==> config.mk <==
export PLATFORM = ihp-sg13g2
export DESIGN_NAME = maze_dfs_ctrl
export DESIGN_NICKNAME = d
export VERILOG_FILES = /design/src/rtl/maze_pkg.sv /design/src/rtl/dir_stack.sv /design/src/rtl/maze_dfs_ctrl.sv
export SDC_FILE = /design/constraint.sdc
export NUM_CORES = 1
export LEC_CHECK = 0
export BUFFER_PORTS_ARGS = -buffer_cell sg13g2_buf_2
export CORE_ASPECT_RATIO = 1.4
export CORE_MARGIN = 25
export CORE_UTILIZATION = 46
export DETAILED_ROUTE_END_ITERATION = 10
export SLEW_MARGIN = 20
export SYNTH_ARGS = -nofsm -noshare
export SYNTH_HDL_FRONTEND = slang
export SYNTH_SLANG_ARGS = --single-unit
==> constraint.sdc <==
create_clock -name clk -period 3.3 [get_ports clk]
set_clock_uncertainty 0.05 [all_clocks]
set_input_delay 0.165 -clock clk [delete_from_list [all_inputs] [get_ports clk]]
set_output_delay 0.165 -clock clk [all_outputs]
set_load 0.02 [all_outputs]
==> src/rtl/maze_pkg.sv <==
// Shared encodings and helpers for the depth-first maze controller:
// move directions, controller states and single-step neighbour arithmetic.
package maze_pkg;

   localparam int MAZE_DIM = 16;

   localparam logic [1:0] DIR_U = 2'd0;
   localparam logic [1:0] DIR_R = 2'd1;
   localparam logic [1:0] DIR_L = 2'd2;
   localparam logic [1:0] DIR_D = 2'd3;

   typedef enum logic [2:0] {
      S_IDLE, S_CHK0, S_MARK, S_PROBE, S_POP, S_REPLAY, S_DONE, S_FAIL
   } state_t;

   typedef struct packed {
      logic       ok;
      logic [3:0] x;
      logic [3:0] y;
   } step_t;

   // The encoding is chosen so that U<->D and R<->L are bitwise complements.
   function automatic logic [1:0] opposite(input logic [1:0] d);
      return ~d;
   endfunction

   // ok is low when the step would leave the grid; x/y then hold the wrapped value.
   function automatic step_t step(input logic [3:0] x, input logic [3:0] y,
                                  input logic [1:0] d);
      step_t s;
      s.ok = 1'b1;
      s.x  = x;
      s.y  = y;
      case (d)
         DIR_U: begin s.ok = (y != 4'(MAZE_DIM - 1)); s.y = y + 4'd1; end
         DIR_R: begin s.ok = (x != 4'(MAZE_DIM - 1)); s.x = x + 4'd1; end
         DIR_L: begin s.ok = (x != 4'd0);             s.x = x - 4'd1; end
         default: begin s.ok = (y != 4'd0);           s.y = y - 4'd1; end
      endcase
      return s;
   endfunction

endpackage

==> src/rtl/dir_stack.sv <==
// LIFO of 2-bit moves holding the current DFS path, with an extra indexed
// read port so the finished path can be replayed from the bottom.
module dir_stack #(
   parameter int DEPTH = 256
) (
   input  logic                         clk,
   input  logic                         rst,
   input  logic                         push,
   input  logic                         pop,
   input  logic [1:0]                   push_dir,
   output logic [1:0]                   top,
   output logic                         empty,
   output logic                         full,
   output logic [$clog2(DEPTH+1)-1:0]   count,
   input  logic [$clog2(DEPTH)-1:0]     rd_idx,
   output logic [1:0]                   rd_data
);

   localparam int IW = $clog2(DEPTH);
   localparam int NW = $clog2(DEPTH + 1);

   logic [1:0]    mem [DEPTH];
   logic [NW-1:0] top_ptr;

   assign empty   = (count == '0);
   assign full    = (count == NW'(DEPTH));
   assign top_ptr = count - NW'(1);
   assign top     = mem[top_ptr[IW-1:0]];
   assign rd_data = mem[rd_idx];

   // Entries need no reset; only the fill level defines what is valid.
   always_ff @(posedge clk) begin
      if (push && !full) begin
         mem[count[IW-1:0]] <= push_dir;
      end
   end

   always_ff @(posedge clk or negedge rst) begin
      if (!rst) begin
         count <= '0;
      end else if (push && !full) begin
         count <= count + NW'(1);
      end else if (pop && !empty) begin
         count <= count - NW'(1);
      end
   end

endmodule

==> src/rtl/maze_dfs_ctrl.sv <==
// Depth-first rat-in-maze controller: explores the 16x16 maze memory from (0,0),
// marks visited cells, backtracks via dir_stack and streams the solution moves.
module maze_dfs_ctrl
   import maze_pkg::*;
#(
   parameter int DEPTH  = 256,
   parameter int GOAL_X = 15,
   parameter int GOAL_Y = 15
) (
   input  logic       clk,
   input  logic       rst,
   input  logic       start,
   output logic [3:0] X,
   output logic [3:0] Y,
   output logic       read,
   output logic       write,
   output logic       d_in,
   input  logic       mode,
   output logic       busy,
   output logic       done,
   output logic       fail,
   output logic       move_valid,
   input  logic       move_ready,
   output logic [1:0] move_dir
);

   localparam int IW = $clog2(DEPTH);
   localparam int NW = $clog2(DEPTH + 1);

   state_t        state;
   logic [3:0]    cx, cy;
   logic [1:0]    dir;
   logic [IW-1:0] ri;

   logic          push, pop, empty, full, probe_free, at_goal, last_move;
   logic [1:0]    top, rd_data;
   logic [NW-1:0] count;
   logic [IW-1:0] rd_idx;
   step_t         first_probe, next_probe, back_cell, back_probe;

   dir_stack #(.DEPTH(DEPTH)) u_stack (
      .clk      (clk),
      .rst      (rst),
      .push     (push),
      .pop      (pop),
      .push_dir (dir),
      .top      (top),
      .empty    (empty),
      .full     (full),
      .count    (count),
      .rd_idx   (rd_idx),
      .rd_data  (rd_data)
   );

   // mode is only meaningful while read is high, so every use is gated by read.
   always_comb begin
      probe_free  = (state == S_PROBE) && read && (mode == 1'b0);
      push        = probe_free && !full;
      pop         = (state == S_POP) && !empty;
      first_probe = step(cx, cy, DIR_U);
      next_probe  = step(cx, cy, dir + 2'd1);
      back_cell   = step(cx, cy, opposite(top));
      back_probe  = step(back_cell.x, back_cell.y, top + 2'd1);
      at_goal     = (cx == 4'(GOAL_X)) && (cy == 4'(GOAL_Y));
      last_move   = (NW'(ri) + NW'(1)) == count;
      rd_idx      = (state == S_REPLAY) ? ri + IW'(1) : '0;
   end

   // X/Y/read/write are loaded one cycle ahead so they are valid for the whole state.
   always_ff @(posedge clk or negedge rst) begin
      if (!rst) begin
         state      <= S_IDLE;
         cx         <= '0;
         cy         <= '0;
         dir        <= DIR_U;
         ri         <= '0;
         X          <= '0;
         Y          <= '0;
         read       <= 1'b0;
         write      <= 1'b0;
         d_in       <= 1'b0;
         busy       <= 1'b0;
         done       <= 1'b0;
         fail       <= 1'b0;
         move_valid <= 1'b0;
         move_dir   <= DIR_U;
      end else begin
         case (state)
            S_IDLE: begin
               if (start) begin
                  state <= S_CHK0;
                  busy  <= 1'b1;
                  read  <= 1'b1;
                  d_in  <= 1'b1;
                  X     <= '0;
                  Y     <= '0;
                  cx    <= '0;
                  cy    <= '0;
               end
            end
            S_CHK0: begin
               read <= 1'b0;
               if (mode == 1'b0) begin
                  state <= S_MARK;
                  write <= 1'b1;
               end else begin
                  state <= S_FAIL;
                  fail  <= 1'b1;
                  busy  <= 1'b0;
               end
            end
            S_MARK: begin
               write <= 1'b0;
               if (at_goal && count == '0) begin
                  state <= S_DONE;
                  done  <= 1'b1;
                  busy  <= 1'b0;
               end else if (at_goal) begin
                  state      <= S_REPLAY;
                  ri         <= '0;
                  move_valid <= 1'b1;
                  move_dir   <= rd_data;
               end else begin
                  state <= S_PROBE;
                  dir   <= DIR_U;
                  X     <= first_probe.x;
                  Y     <= first_probe.y;
                  read  <= first_probe.ok;
               end
            end
            S_PROBE: begin
               if (probe_free) begin
                  read <= 1'b0;
                  if (full) begin
                     state <= S_FAIL;
                     fail  <= 1'b1;
                     busy  <= 1'b0;
                  end else begin
                     state <= S_MARK;
                     cx    <= X;
                     cy    <= Y;
                     write <= 1'b1;
                  end
               end else if (dir == DIR_D) begin
                  state <= S_POP;
                  read  <= 1'b0;
                  X     <= cx;
                  Y     <= cy;
               end else begin
                  dir  <= dir + 2'd1;
                  X    <= next_probe.x;
                  Y    <= next_probe.y;
                  read <= next_probe.ok;
               end
            end
            S_POP: begin
               if (empty || !back_cell.ok) begin
                  state <= S_FAIL;
                  fail  <= 1'b1;
                  busy  <= 1'b0;
               end else begin
                  cx <= back_cell.x;
                  cy <= back_cell.y;
                  if (top == DIR_D) begin
                     X <= back_cell.x;
                     Y <= back_cell.y;
                  end else begin
                     state <= S_PROBE;
                     dir   <= top + 2'd1;
                     X     <= back_probe.x;
                     Y     <= back_probe.y;
                     read  <= back_probe.ok;
                  end
               end
            end
            S_REPLAY: begin
               if (move_ready) begin
                  if (last_move) begin
                     state      <= S_DONE;
                     move_valid <= 1'b0;
                     done       <= 1'b1;
                     busy       <= 1'b0;
                  end else begin
                     ri       <= ri + IW'(1);
                     move_dir <= rd_data;
                  end
               end
            end
            S_DONE, S_FAIL: begin
               read       <= 1'b0;
               write      <= 1'b0;
               move_valid <= 1'b0;
               busy       <= 1'b0;
            end
            default: state <= S_IDLE;
         endcase
      end
   end

endmodule

==> summary.log, run 1 <==
[placement] Cell Count Post-Placement 3,978
[routing] antenna-violating nets left 0
[placement] final weighted congestion in routability-driven placement 0.5910
[routing] WL/cell 41.74 µm
[critical_path] required time of the critical path 3.47 ns
[timing] Rel. slew slack 59.17%
[global_routing] wire length of the first global-routing pass 239,900 µm
[synthesis] cell count after synthesis 3,338
[critical_path] CP Launch Type register
[synthesis] post-synthesis sequential area ratio 43.83%
[power_and_ir_drop] leakage 4332 nW
[status] outcome complete, but fails checks
[critical_path] Worst Path Max Fanout 8
[timing] final hold violations 0
[critical_path] endpoint type of the worst setup path register
[synthesis] portion of synthesized cell area occupied by the leading cell type 43.83%
[power_and_ir_drop] part of the power in the clock network 26.6%
[clock_tree] number of setup buffers added after CTS 0
[clock_tree] Num Clock Sinks 559
[synthesis] largest area contributor in the netlist dfrbpq_1
[placement] Post-DP HPWL 135,100 µm
[placement] instance area after placement 66,980 µm²
[finish] most frequent cells in the layout 666 x mux2_1, 558 x dfrbpq_1, 512 x tiehi
[min_path] class of the most critical hold timing path in -> async
[finish] final cell count without fillers 4,078
[timing] Finish-stage setup viols 1
[routing] Via density 7.204
[timing] share of the clock period used by the worst path 100.8%
[routing] vias post-DR 29,377
[finish] area added between synthesis and finish 14.35%
[die] x dimension of the die 361.5 µm
[die] area enclosed by the die boundary 175,700 µm²
[finish] proportion of layout cells with a drive suffix above 1 6.032%
[clock_tree] number of CTS-inserted buffers 87
[die] number of well taps 0
[global_routing] GRT Residual Overflow 0
[timing] timing-limited maximum frequency 300.8 MHz
[die] height of the die 486.1 µm
[finish] leading cell type in the layout, fill and taps excluded mux2_1
[finish] filler instances 7,193
[routing] wire length after detailed routing 170,200 µm
[status] failing checks fanout limit, setup timing
[power_and_ir_drop] Sw Pwr 7.097 mW
[clock_tree] clock-pin slew reported for the worst setup and hold paths after clock tree synthesis 0.03 ns
[timing] transition time at the pin with the least slew margin 1.024 ns
[finish] number of antenna diodes 0
[timing] hold slack final 0.06195 ns
[finish] Non-Filler Cell Area, Final 71,450 µm²
[global_routing] antenna violations before repair 0
[power_and_ir_drop] total power divided by cell area 338.8 nW/µm²
[global_routing] overall track demand over capacity in global routing 12.29%
[routing] TritonRoute pass-1 iters 5
[routing] Remaining DRCs 0
[placement] number of port buffers 21
[power_and_ir_drop] share of total power in combinational logic 33.2%
[timing] number of slew-limit violations in the final report 0
[die] number of standard-cell rows in the floorplan 114
[power_and_ir_drop] share of total power in sequential cells 40.2%
[die] Core ar. 134,000 µm²
[global_routing] maximum number of pins on one net before global-route repair 17
[synthesis] most instantiated flip-flop cell in the synthesis netlist dfrbpq_1
[clock_tree] latest clock arrival within the worst-skew pair 0.35 ns
[synthesis] average cell area after synthesis 18.72 µm²
[critical_path] data arrival time of the worst path 3.50 ns
[clock_tree] buffer type at the clock tree root buf_16
[clock_tree] Max clock buf depth 3
[routing] Detailed Route Iter0 Violations 3,018
[die] initial cell density of the core 46.62%
[clock_tree] count of H-tree levels built during CTS 4
[finish] number of nets in the finished design 4,074
[synthesis] number of distinct library cells after synthesis 40
[synthesis] post-synthesis cell area 62,490 µm²
[global_routing] vias in the first global route 28,108
[power_and_ir_drop] Max VDD drop 15.25 mV
[synthesis] Synth Register Bits 559
[timing] pins over their fanout limit 1
[timing] time the final worst path needs with I/O delays and setup 3.325 ns
[synthesis] most area-consuming cells after synthesis dfrbpq_1 44%, mux2_1 19%, mux4_1 8.2%
[flow_run] Max-cap violations 0
[power_and_ir_drop] internal power consumption 17.11 mW
[power_and_ir_drop] net switching share of the total power 29.32%
[critical_path] category of the critical setup timing path reg -> reg
[timing] smallest setup slack after layout -0.02497 ns
[die] number of placed I/O pins 22
[timing] setup repair after global routing missed its margin no
[synthesis] Synth Warn # 1
[clock_tree] CTS tree done
-- path summary, 6_finish.rpt --
kind                       startpoint          end  slack, ns  cells after the start
min                               rst         X[0]       0.06                      1
min in group clk           move_ready         done       0.19                      3
min reg2reg                      done         done       0.23                      2
max in group asynchronous         rst         Y[2]       2.35                      4
max                          state[2]  move_dir[1]      -0.02                     14
max reg2reg                  state[2]  move_dir[1]      -0.02                     14
-- metal layers --
metal   vias to the layer above  routed length (µm)  track usage [%]
Metal5                        -                 504          0.04619
Metal3                     1883               67760            17.46
Metal2                    13965               81350            30.77
Metal4                       58               20590            2.488
Metal1                    13471                   -                -
-- synthesized netlist by cell type, types with 2 or more instances --
cell type,instances
nand4_1,10
nor2_2,2
nand2_1,354
buf_1,237
or4_1,7
buf_2,98
nand2b_1,49
nor4_1,8
or2_1,44
nand3_1,67
and4_1,2
mux4_1,135
nor4_2,4
or3_2,2
nand3b_1,21
and3_1,14
o21ai_1,207
and2_1,41
mux2_1,666
nor2_1,212
a221oi_1,65
inv_1,56
a21oi_1,131
nor2b_1,22
a22oi_1,108
buf_4,34
nor3_1,83
or3_1,7
xor2_1,9
nor3_2,3
inv_2,4
a21o_1,29
dfrbpq_1,559
xnor2_1,31
buf_8,12
-- per-stage QoR --
| stage | TNS, ns | power (mW) | setup WS, ns | util (%) |
|---|---|---|---|---|
| after floorplan | 0 | 15.23 | 0.9431 | - |
| after global placement | 0 | 17.60 | 0.01183 | 49.98 |
| after detailed placement | 0 | 17.62 | 0.03419 | 49.98 |
| after CTS | 0 | 24.02 | 0.02143 | 53.29 |
| after global routing | 0 | 24.92 | 0.002588 | 53.31 |
| final | -0.02497 | 24.21 | -0.02497 | 53.31 |
-- logic make-up (layout without fill, tap and decap cells) --
kind of cell / count (synthesis) / after routing / share of synthesized area (%)
compound gates: 541 / 541 / 8.905
flops: 559 / 559 / 43.83
xor+xnor: 40 / 40 / 0.9292
simple gates: 954 / 954 / 12.73
mux: 801 / 801 / 27.57
buf+inv: 442 / 671 / 6.025
other cells: 1 / 512 / 0.01161
-- final cells by class --
class	instances	area (µm²)	share of cell area, %
clock buffer	97	4400	6.158
clock inverter	1	5.443	0.007618
inverter	60	333.9	0.4672
multi-input combinational	2336	31350	43.88
sequential	559	27390	38.33
tie	512	3716	5.200
timing repair buffer	513	4262	5.965
-- registers in the layout (all words and copies together) (netlist names) --
name	flops
state	3
cy	4
ri	8
cx	4
d_in	1
u_stack.mem	512
X	4
move_valid	1
fail	1
Y	4
busy	1
read	1
move_dir	2
done	1
u_stack.count	9
dir	2
write	1
-- critical path: stages, from the launching register on --
cell and delay (ns):
dfrbpq_1 0.22, nand3b_1 0.58, buf_1 0.18, nor2_1 0.45, buf_2 0.35, buf_1 0.17, nor2b_1 0.05, a21oi_1 0.11
a221oi_1 0.11, nor3_1 0.27, nor4_1 0.10, a21o_1 0.19, mux4_1 0.22, a21oi_1 0.07, nand2_1 0.06
-- what timing repair did --
item                                    CTS  global route
hold buffers                              2             0
resized for setup                         0            11
endpoints found under the setup margin    0            17
endpoints found under the hold margin     3             0
-- power groups by stage --
| stage | registers [mW] | clock network [mW] | logic [mW] |
|---|---|---|---|
| final | 9.74 | 6.44 | 8.03 |
| after global routing | 9.76 | 6.69 | 8.47 |
| after CTS | 9.74 | 6.45 | 7.84 |
| after detailed placement | 9.81 | 0 | 7.82 |
| after global placement | 9.81 | 0 | 7.79 |
| after floorplan | 9.70 | 0 | 5.53 |
No activity file was read; power rests on OpenSTA's default activity.
==> run 2, diff against run 1 <==
--- a/config.mk
+++ b/config.mk
@@ -5,6 +5,7 @@
 export SDC_FILE = /design/constraint.sdc
 export NUM_CORES = 1
 export LEC_CHECK = 0
+export ABC_AREA = 1
 export BUFFER_PORTS_ARGS = -buffer_cell sg13g2_buf_2
 export CORE_ASPECT_RATIO = 1.4
 export CORE_MARGIN = 25
==> run 2 against run 1 <==
  * The flow finishes with violations (fanout limit)
  * Clock power barely moved
  * Critical path depth grew 13
  * First-iteration DRC count grew 18%
  * Synthesized cell count grew 36%
  * Setup slack improved by 0.16 ns
  * Routed wire length increased by 5.8%
  * Non-clock buffer count rose by 65
  * Critical path type unchanged
==> summary.log, run 2 <==
[status] outcome complete, but fails checks
[status] failing checks fanout limit
[global_routing] overall track demand over capacity in global routing 13.43% [+1.1 points]
[routing] antenna-violating nets left 0 [unchanged]
[power_and_ir_drop] Max VDD drop 7.363 mV [-52%]
[synthesis] xor-xnor portion of the synthesized cell area 0.6441% [-0.29 points]
[routing] vias post-DR 35,481 [+21%]
[clock_tree] CTS tree done
[synthesis] most repeated cell in the gate-level netlist after synthesis nand2_1
[clock_tree] clock-pin slew reported for the worst setup and hold paths after clock tree synthesis 0.02 ns [about the same]
[die] height of the die 480.4 µm [-1.2%]
[global_routing] antenna violations before repair 0 [unchanged]
[die] x dimension of the die 357.4 µm [-1.1%]
[routing] Via density 6.605 [-8.3%]
[critical_path] endpoint type of the worst setup path register
[routing] Metal4 WL 21,490 µm [+4.4%]
[timing] pins over their fanout limit 1 [unchanged]
[timing] final hold violations 0 [unchanged]
[min_path] class of the most critical hold timing path in -> reg
[die] area enclosed by the die boundary 171,700 µm² [-2.3%]
[die] number of well taps 0 [unchanged]
[critical_path] origin of the worst setup path u_stack.count[0]
[min_path] hold wc startpoint mode
[timing] post-route setup TNS 0 ns [+0.02497 ns]
[global_routing] GRT Residual Overflow 0 [unchanged]
[routing] Remaining DRCs 0 [unchanged]
[synthesis] ranking of synthesized cells by instance count 1,236 x nand2_1, 747 x o21ai_1, 559 x dfrbpq_1, 387 x nand3_1, 246 x buf_1
[routing] Metal2 Routed Length 83,190 µm [+2.3%]
[timing] share of the clock period used by the worst path 96.03% [-4.7 points]
[synthesis] portion of synthesized cell area occupied by the leading cell type 45.01% [+1.2 points]
[flow_run] Max-cap violations 0 [unchanged]
[routing] wire length after detailed routing 180,100 µm [+5.8%]
[die] Core ar. 131,000 µm² [-2.3%]
[global_routing] maximum number of pins on one net before global-route repair 17 [unchanged]
[synthesis] multiplexer fraction of the synthesized cell area 0.2684% [-27 points]
[placement] final weighted congestion in routability-driven placement 0.5867 [-0.73%]
[finish] area added between synthesis and finish 16.17%
[critical_path] CP Launch Type register
[global_routing] vias in the first global route 32,533 [+16%]
[clock_tree] Num Clock Sinks 559 [unchanged]
[finish] number of nets in the finished design 5,368 [+32%]
[synthesis] number of distinct library cells after synthesis 32 [-20%]
[power_and_ir_drop] leakage 4059 nW [-6.3%]
[critical_path] startpoint of the lowest-slack register-to-register path u_stack.count[0]
[clock_tree] number of CTS-inserted buffers 87 [unchanged]
[finish] leading cell type in the layout, fill and taps excluded nand2_1
[clock_tree] Max clock buf depth 3 [unchanged]
[power_and_ir_drop] total design power 15.66 mW [-35%]
[clock_tree] count of H-tree levels built during CTS 4 [unchanged]
[synthesis] post-synthesis compound-gate area fraction 18.96% [+10 points]
[timing] Finish-stage setup viols 0 [-1]
[timing] transition time at the pin with the least slew margin 0.9084 ns [-0.1154 ns]
[synthesis] most area-consuming cells after synthesis dfrbpq_1 45%, nand2_1 15%, o21ai_1 11%
[routing] TritonRoute pass-1 iters 5 [unchanged]
[placement] number of port buffers 21 [unchanged]
[synthesis] cell count after synthesis 4,540 [+36%]
[synthesis] Synth Register Bits 559 [unchanged]
[synthesis] post-synthesis sequential area ratio 45.01% [+1.2 points]
[finish] filler instances 7,638 [+6.2%]
[synthesis] dominant combinational cell family by area after synthesis simple AND/OR/NAND/NOR gates
[finish] proportion of layout cells with a drive suffix above 1 5.808% [-0.22 points]
[routing] WL/cell 33.53 µm [-20%]
[synthesis] most instantiated flip-flop cell in the synthesis netlist dfrbpq_1
[timing] number of slew-limit violations in the final report 0 [unchanged]
[synthesis] post-synthesis cell area 60,850 µm² [-2.6%]
[timing] timing-limited maximum frequency 315.6 MHz [+4.9%]
[routing] Detailed Route Iter0 Violations 3,574 [+18%]
[die] number of standard-cell rows in the floorplan 113 [-0.88%]
[clock_tree] latest clock arrival within the worst-skew pair 0.35 ns [about the same]
[finish] number of flip-flops under the largest register name 512 [unchanged]
[synthesis] Synth Warn # 1 [unchanged]
[clock_tree] buffer type at the clock tree root buf_16
[synthesis] average cell area after synthesis 13.40 µm² [-28%]
[synthesis] Simple-Gate Fraction of Synth Area 27.55% [+15 points]
[power_and_ir_drop] total power divided by cell area 221.5 nW/µm² [-35%]
[timing] Rel. slew slack 63.77% [+4.6 points]
[finish] most frequent cells in the layout 1,233 x nand2_1, 747 x o21ai_1, 558 x dfrbpq_1
[timing] time the final worst path needs with I/O delays and setup 3.169 ns [-0.1560 ns]
[synthesis] largest area contributor in the netlist dfrbpq_1
[critical_path] Worst Path Max Fanout 8 [unchanged]
[timing] smallest setup slack after layout 0.1311 ns [+0.1560 ns]
[critical_path] data arrival time of the worst path 3.34 ns [-0.16 ns]
[global_routing] wire length of the first global-routing pass 258,100 µm [+7.6%]
[finish] number of antenna diodes 0 [unchanged]
[placement] Post-DP HPWL 141,000 µm [+4.3%]
[critical_path] category of the critical setup timing path reg -> reg
[die] initial cell density of the core 46.45% [-0.17 points]
[critical_path] required time of the critical path 3.47 ns [about the same]
[routing] total Metal3 wirelength after detailed routing 74,910 µm [+11%]
[die] number of placed I/O pins 22 [unchanged]
[placement] worst slack, placed 0.006996 ns [-0.02720 ns]
-- run 2: cell types whose count changed after synthesis, sizes merged, moves of 44 or more --
cell,previous run,this run
nand2,355,1256
mux2,666,9
o21ai,207,747
nand3,67,387
inv,60,247
mux4,135,0
nand2b,50,179
a21oi,132,239
a22oi,108,186
nor3,86,32
or2,44,0
-- run 2: routing by layer --
layer / vias up / track usage, % / part of all wire, %
Metal4: 70 / 1.993 / 12
Metal2: 16450 / 33.01 / 46
Metal5: - / 0.01592 / 0.31
Metal3: 2213 / 20.14 / 42
Metal1: 16748 / - / -
-- run 2: layout make-up --
| type | count | area, µm² | share of cell area (%) |
|---|---|---|---|
| clock buffer | 97 | 4400 | 6.224 |
| clock inverter | 1 | 5.443 | 0.007700 |
| inverter | 247 | 1426 | 2.017 |
| multi-input combinational | 3378 | 28890 | 40.87 |
| sequential | 559 | 27390 | 38.74 |
| tie | 512 | 3716 | 5.256 |
| timing repair buffer | 578 | 4870 | 6.889 |
-- run 2: through the flow --
stage / cells / cell area, µm² / utilization, % / hold slack (ns)
floorplan: 5051 / 64560 / - / 0.2120
global placement: 5259 / 66060 / 50.42 / 0.2283
detailed placement: 5259 / 66060 / 50.42 / 0.2310
CTS: 5360 / 70510 / 53.82 / 0.01116
global route: 5372 / 70690 / 53.96 / 0.05331
finish: 5372 / 70690 / 53.96 / 0.06874
-- run 2: worst paths after layout --
path,end,slack [ns],cells past startpoint
setup / recovery,read,0.13,27
hold / removal,write,0.07,4
setup reg to reg,read,0.13,27
hold reg to reg,u_stack.mem[173][0],0.24,2
max in group asynchronous,ri[1],1.96,5
min in group asynchronous,move_valid,0.37,2
-- run 2: report_power, final --
| part | internal [mW] | switching (mW) | total (mW) |
|---|---|---|---|
| Sequential | 9.15 | 0 | 9.15 |
| Combinational | 0.00377 | 0.0780 | 0.0823 |
| Clock | 4.27 | 2.16 | 6.43 |
| Total | 13.4 | 2.24 | 15.7 |
-- run 2: what timing repair did --
| action | 4_1_cts | 5_1_grt |
|---|---|---|
| hold buffers | 2 | 0 |
| setup buffers | 1 | 12 |
| endpoints found under the hold margin | 6 | 0 |
| pin swaps | 1 | 9 |
| endpoints found under the setup margin | 1 | 24 |
| gates resized for setup | 0 | 31 |
-- run 2: worst max-delay path, stage by stage (launching register included) --
cell and delay, ns:
dfrbpq_1 0.24, buf_4 0.15, inv_8 0.04, nor2_2 0.09, buf_4 0.13, buf_8 0.10
buf_2 0.12, buf_2 0.12, a22oi_1 0.06, nand3_1 0.07, nand3_1 0.20, buf_1 0.12
nand3_1 0.06, nand3_1 0.16, nand3_1 0.14, nand3_1 0.13, nand2_2 0.11, buf_1 0.10
nand2_2 0.06, buf_1 0.09, nor3_1 0.19, nor2_1 0.07, nor2_1 0.07, nand2_1 0.06
a21oi_1 0.07, nand3_1 0.12, nand2_1 0.06, a21oi_1 0.06
-- run 2: cell families after synthesis --
logic type	count (synthesis)
flops	559
buf+inv	602
other cells	1
mux	9
simple gates	2130
xor+xnor	27
compound gates	1212
==> run 3, diff against run 2 <==
--- a/config.mk
+++ b/config.mk
@@ -10,6 +10,7 @@
 export CORE_ASPECT_RATIO = 1.4
 export CORE_MARGIN = 25
 export CORE_UTILIZATION = 46
+export CTS_CLUSTER_DIAMETER = 60
 export DETAILED_ROUTE_END_ITERATION = 10
 export SLEW_MARGIN = 20
 export SYNTH_ARGS = -nofsm -noshare
==> constraint.sdc (replaced) <==
create_clock -name clk -period 3.4 [get_ports clk]
set_clock_uncertainty 0.05 [all_clocks]
set_input_delay 0.17 -clock clk [delete_from_list [all_inputs] [get_ports clk]]
set_output_delay 0.17 -clock clk [all_outputs]
set_load 0.02 [all_outputs]
==> run 3 against run 2 <==
  * The run still ends with fanout limit unresolved
  * Routed wire length shrank 0.27%
  * Total power fell by 0.64%
  * Design area shrank 0.36%
  * First-iteration DRC count decreased by 5.6%
  * Cell count is 0.65% lower
  * Register-to-register slack better by 0.02 ns
  * Non-clock buffer count is 53 lower
==> summary.log, run 3 (synthesis gave the netlist of run 2 again) <==
[critical_path] cell seen most often among critical-path stages nand3_1
[status] outcome complete, but fails checks
[routing] Via density 6.655 [+0.77%]
[die] area enclosed by the die boundary 171,700 µm² [unchanged]
[power_and_ir_drop] total design power 15.56 mW [-0.64%]
[clock_tree] Max clock buf depth 3 [unchanged]
[timing] Finish-stage setup viols 0 [unchanged]
[routing] vias post-DR 35,520 [+0.11%]
[clock_tree] buffer type at the clock tree root buf_16
[finish] number of antenna diodes 0 [unchanged]
[flow_run] Max-cap violations 0 [unchanged]
[die] initial cell density of the core 46.45% [unchanged]
[status] failing checks fanout limit
[timing] post-route setup TNS 0 ns [unchanged]
[routing] WL/cell 33.66 µm [+0.38%]
[clock_tree] count of H-tree levels built during CTS 4 [unchanged]
[critical_path] cell-by-cell listing of the critical path nor2_1, nand2_2, xnor2_1, buf_2, buf_1, a21oi_1, nand2_1, nand3_1, nand2_1, nand2_1, nand3_1, nand3_1, nand2_2, buf_2, nand2_2, nand3_1, nand3_1, nand2_1, nand3_1, nand2_2, nand2_1, nand2_1, nand3_1, a21oi_2
[placement] instance area after placement 65,530 µm² [-0.79%]
[finish] Non-Filler Cell Area, Final 70,440 µm² [-0.36%]
[global_routing] overall track demand over capacity in global routing 13.39% [-0.038 points]
[routing] Remaining DRCs 0 [unchanged]
[power_and_ir_drop] total power divided by cell area 220.9 nW/µm² [-0.28%]
[die] height of the die 480.4 µm [unchanged]
[timing] final hold violations 0 [unchanged]
[finish] proportion of layout cells with a drive suffix above 1 5.359% [-0.45 points]
[routing] Detailed Route Iter0 Violations 3,375 [-5.6%]
[timing] transition time at the pin with the least slew margin 0.9223 ns [+0.01397 ns]
[critical_path] Max stage delay on crit path 0.29 ns [+0.05 ns]
[power_and_ir_drop] leakage 4081 nW [+0.55%]
[die] number of standard-cell rows in the floorplan 113 [unchanged]
[placement] final weighted congestion in routability-driven placement 0.5656 [-3.6%]
[clock_tree] latest clock arrival within the worst-skew pair 0.36 ns [about the same]
[global_routing] wire length of the first global-routing pass 257,900 µm [about the same]
[clock_tree] number of CTS-inserted buffers 94 [+8.0%]
[timing] timing-limited maximum frequency 308.2 MHz [-2.3%]
[routing] antenna-violating nets left 0 [unchanged]
[critical_path] required time of the critical path 3.57 ns [+0.10 ns]
[placement] number of port buffers 21 [unchanged]
[critical_path] data arrival time of the worst path 3.42 ns [+0.08 ns]
[finish] area added between synthesis and finish 15.75%
[timing] share of the clock period used by the worst path 95.44% [-0.58 points]
[global_routing] vias in the first global route 32,580 [+0.14%]
[global_routing] antenna violations before repair 0 [unchanged]
[routing] wire length after detailed routing 179,700 µm [-0.27%]
[placement] Post-DP HPWL 139,700 µm [-0.95%]
[critical_path] CP Launch Type register
[critical_path] cell with the largest stage delay on the worst path nand3_1
[clock_tree] clock-pin slew reported for the worst setup and hold paths after clock tree synthesis 0.03 ns [about the same]
[timing] Rel. slew slack 63.22% [-0.56 points]
[power_and_ir_drop] Max VDD drop 5.998 mV [-19%]
[routing] TritonRoute pass-1 iters 7 [+2]
[timing] setup repair after global routing missed its margin no
[timing] pins over their fanout limit 1 [unchanged]
[critical_path] category of the critical setup timing path reg -> reg
[timing] number of slew-limit violations in the final report 0 [unchanged]
[min_path] class of the most critical hold timing path in -> reg
[die] number of placed I/O pins 22 [unchanged]
[critical_path] endpoint type of the worst setup path register
[finish] most frequent cells in the layout 1,234 x nand2_1, 747 x o21ai_1, 557 x dfrbpq_1
[die] number of well taps 0 [unchanged]
[global_routing] maximum number of pins on one net before global-route repair 17 [unchanged]
[timing] time the final worst path needs with I/O delays and setup 3.245 ns [+0.07617 ns]
[die] Core ar. 131,000 µm² [unchanged]
[global_routing] GRT Residual Overflow 0 [unchanged]
[die] x dimension of the die 357.4 µm [unchanged]
[critical_path] Worst Path Max Fanout 8 [unchanged]
[finish] leading cell type in the layout, fill and taps excluded nand2_1
[finish] final standard cell utilization of the core 53.77% [-0.19 points]
[clock_tree] Num Clock Sinks 559 [unchanged]
[clock_tree] CTS tree done
[finish] number of flip-flops under the largest register name 512 [unchanged]
[finish] number of nets in the finished design 5,322 [-0.86%]
-- run 3: cell count changes in the layout (fill, tap and decap cells not counted), moves of 3 or more --
| cell | change |
|---|---|
| buf_2 | -19 |
| buf_1 | -18 |
| buf_4 | -11 |
| inv_1 | +5 |
| buf_16 | +4 |
| inv_4 | +3 |
-- run 3: layout make-up --
| type | instances | area (µm²) |
|---|---|---|
| fill | 7620 | 60570 |
| multi-input combinational | 3378 | 28870 |
| sequential | 559 | 27390 |
| clock buffer | 105 | 4697 |
| timing repair buffer | 525 | 4260 |
| tie | 512 | 3716 |
| inverter | 247 | 1426 |
| clock inverter | 11 | 79.83 |
-- run 3: through the flow --
stage | instances | hold WS [ns] | setup WS [ns]
2_1_floorplan | 5051 | 0.2170 | 1.131
3_3_place_gp | 5212 | 0.2296 | 0.1586
3_5_place_dp | 5212 | 0.2309 | 0.07008
4_1_cts | 5331 | 0.07522 | 0.05225
5_1_grt | 5337 | 0.1227 | 0.005437
6_report | 5337 | 0.1897 | 0.1549
-- run 3: critical path, delay by kind of cell, from the launching register on --
kind	cells	cell delay, ns
simple gates	18	1.94
compound gates	2	0.16
xor+xnor	1	0.21
buf+inv	3	0.54
flops	1	0.23
-- run 3: layer usage --
metal	up-vias	wire length (µm)	track usage [%]
Metal4	67	22420	2.255
Metal1	16688	-	-
Metal3	2210	75620	20.25
Metal5	-	559	0
Metal2	16555	81070	32.46
-- run 3: worst paths after layout --
kind                       cells past startpoint                from                  to  slack, ns
max                                           24    u_stack.count[0]                X[3]       0.15
min                                            4          move_ready          move_valid       0.19
max reg2reg                                   24    u_stack.count[0]                X[3]       0.15
min reg2reg                                    2  u_stack.mem[86][0]  u_stack.mem[86][0]       0.24
max in group asynchronous                      5                 rst               ri[1]       2.07
min in group asynchronous                      2                 rst               cy[3]       0.41
-- run 3: where the power goes --
| group | total, mW | internal, mW | switching (mW) |
|---|---|---|---|
| logic | 0.0806 | 0.00427 | 0.0758 |
| registers | 8.88 | 8.88 | 0 |
| clock network | 6.60 | 4.43 | 2.17 |
| total | 15.6 | 13.3 | 2.24 |
-- run 3: timing repair --
action	in CTS	in global routing
resized for setup	0	16
endpoints found under the hold margin	4	0
endpoints found under the setup margin	0	23
setup buffers	0	6
hold buffers	3	0
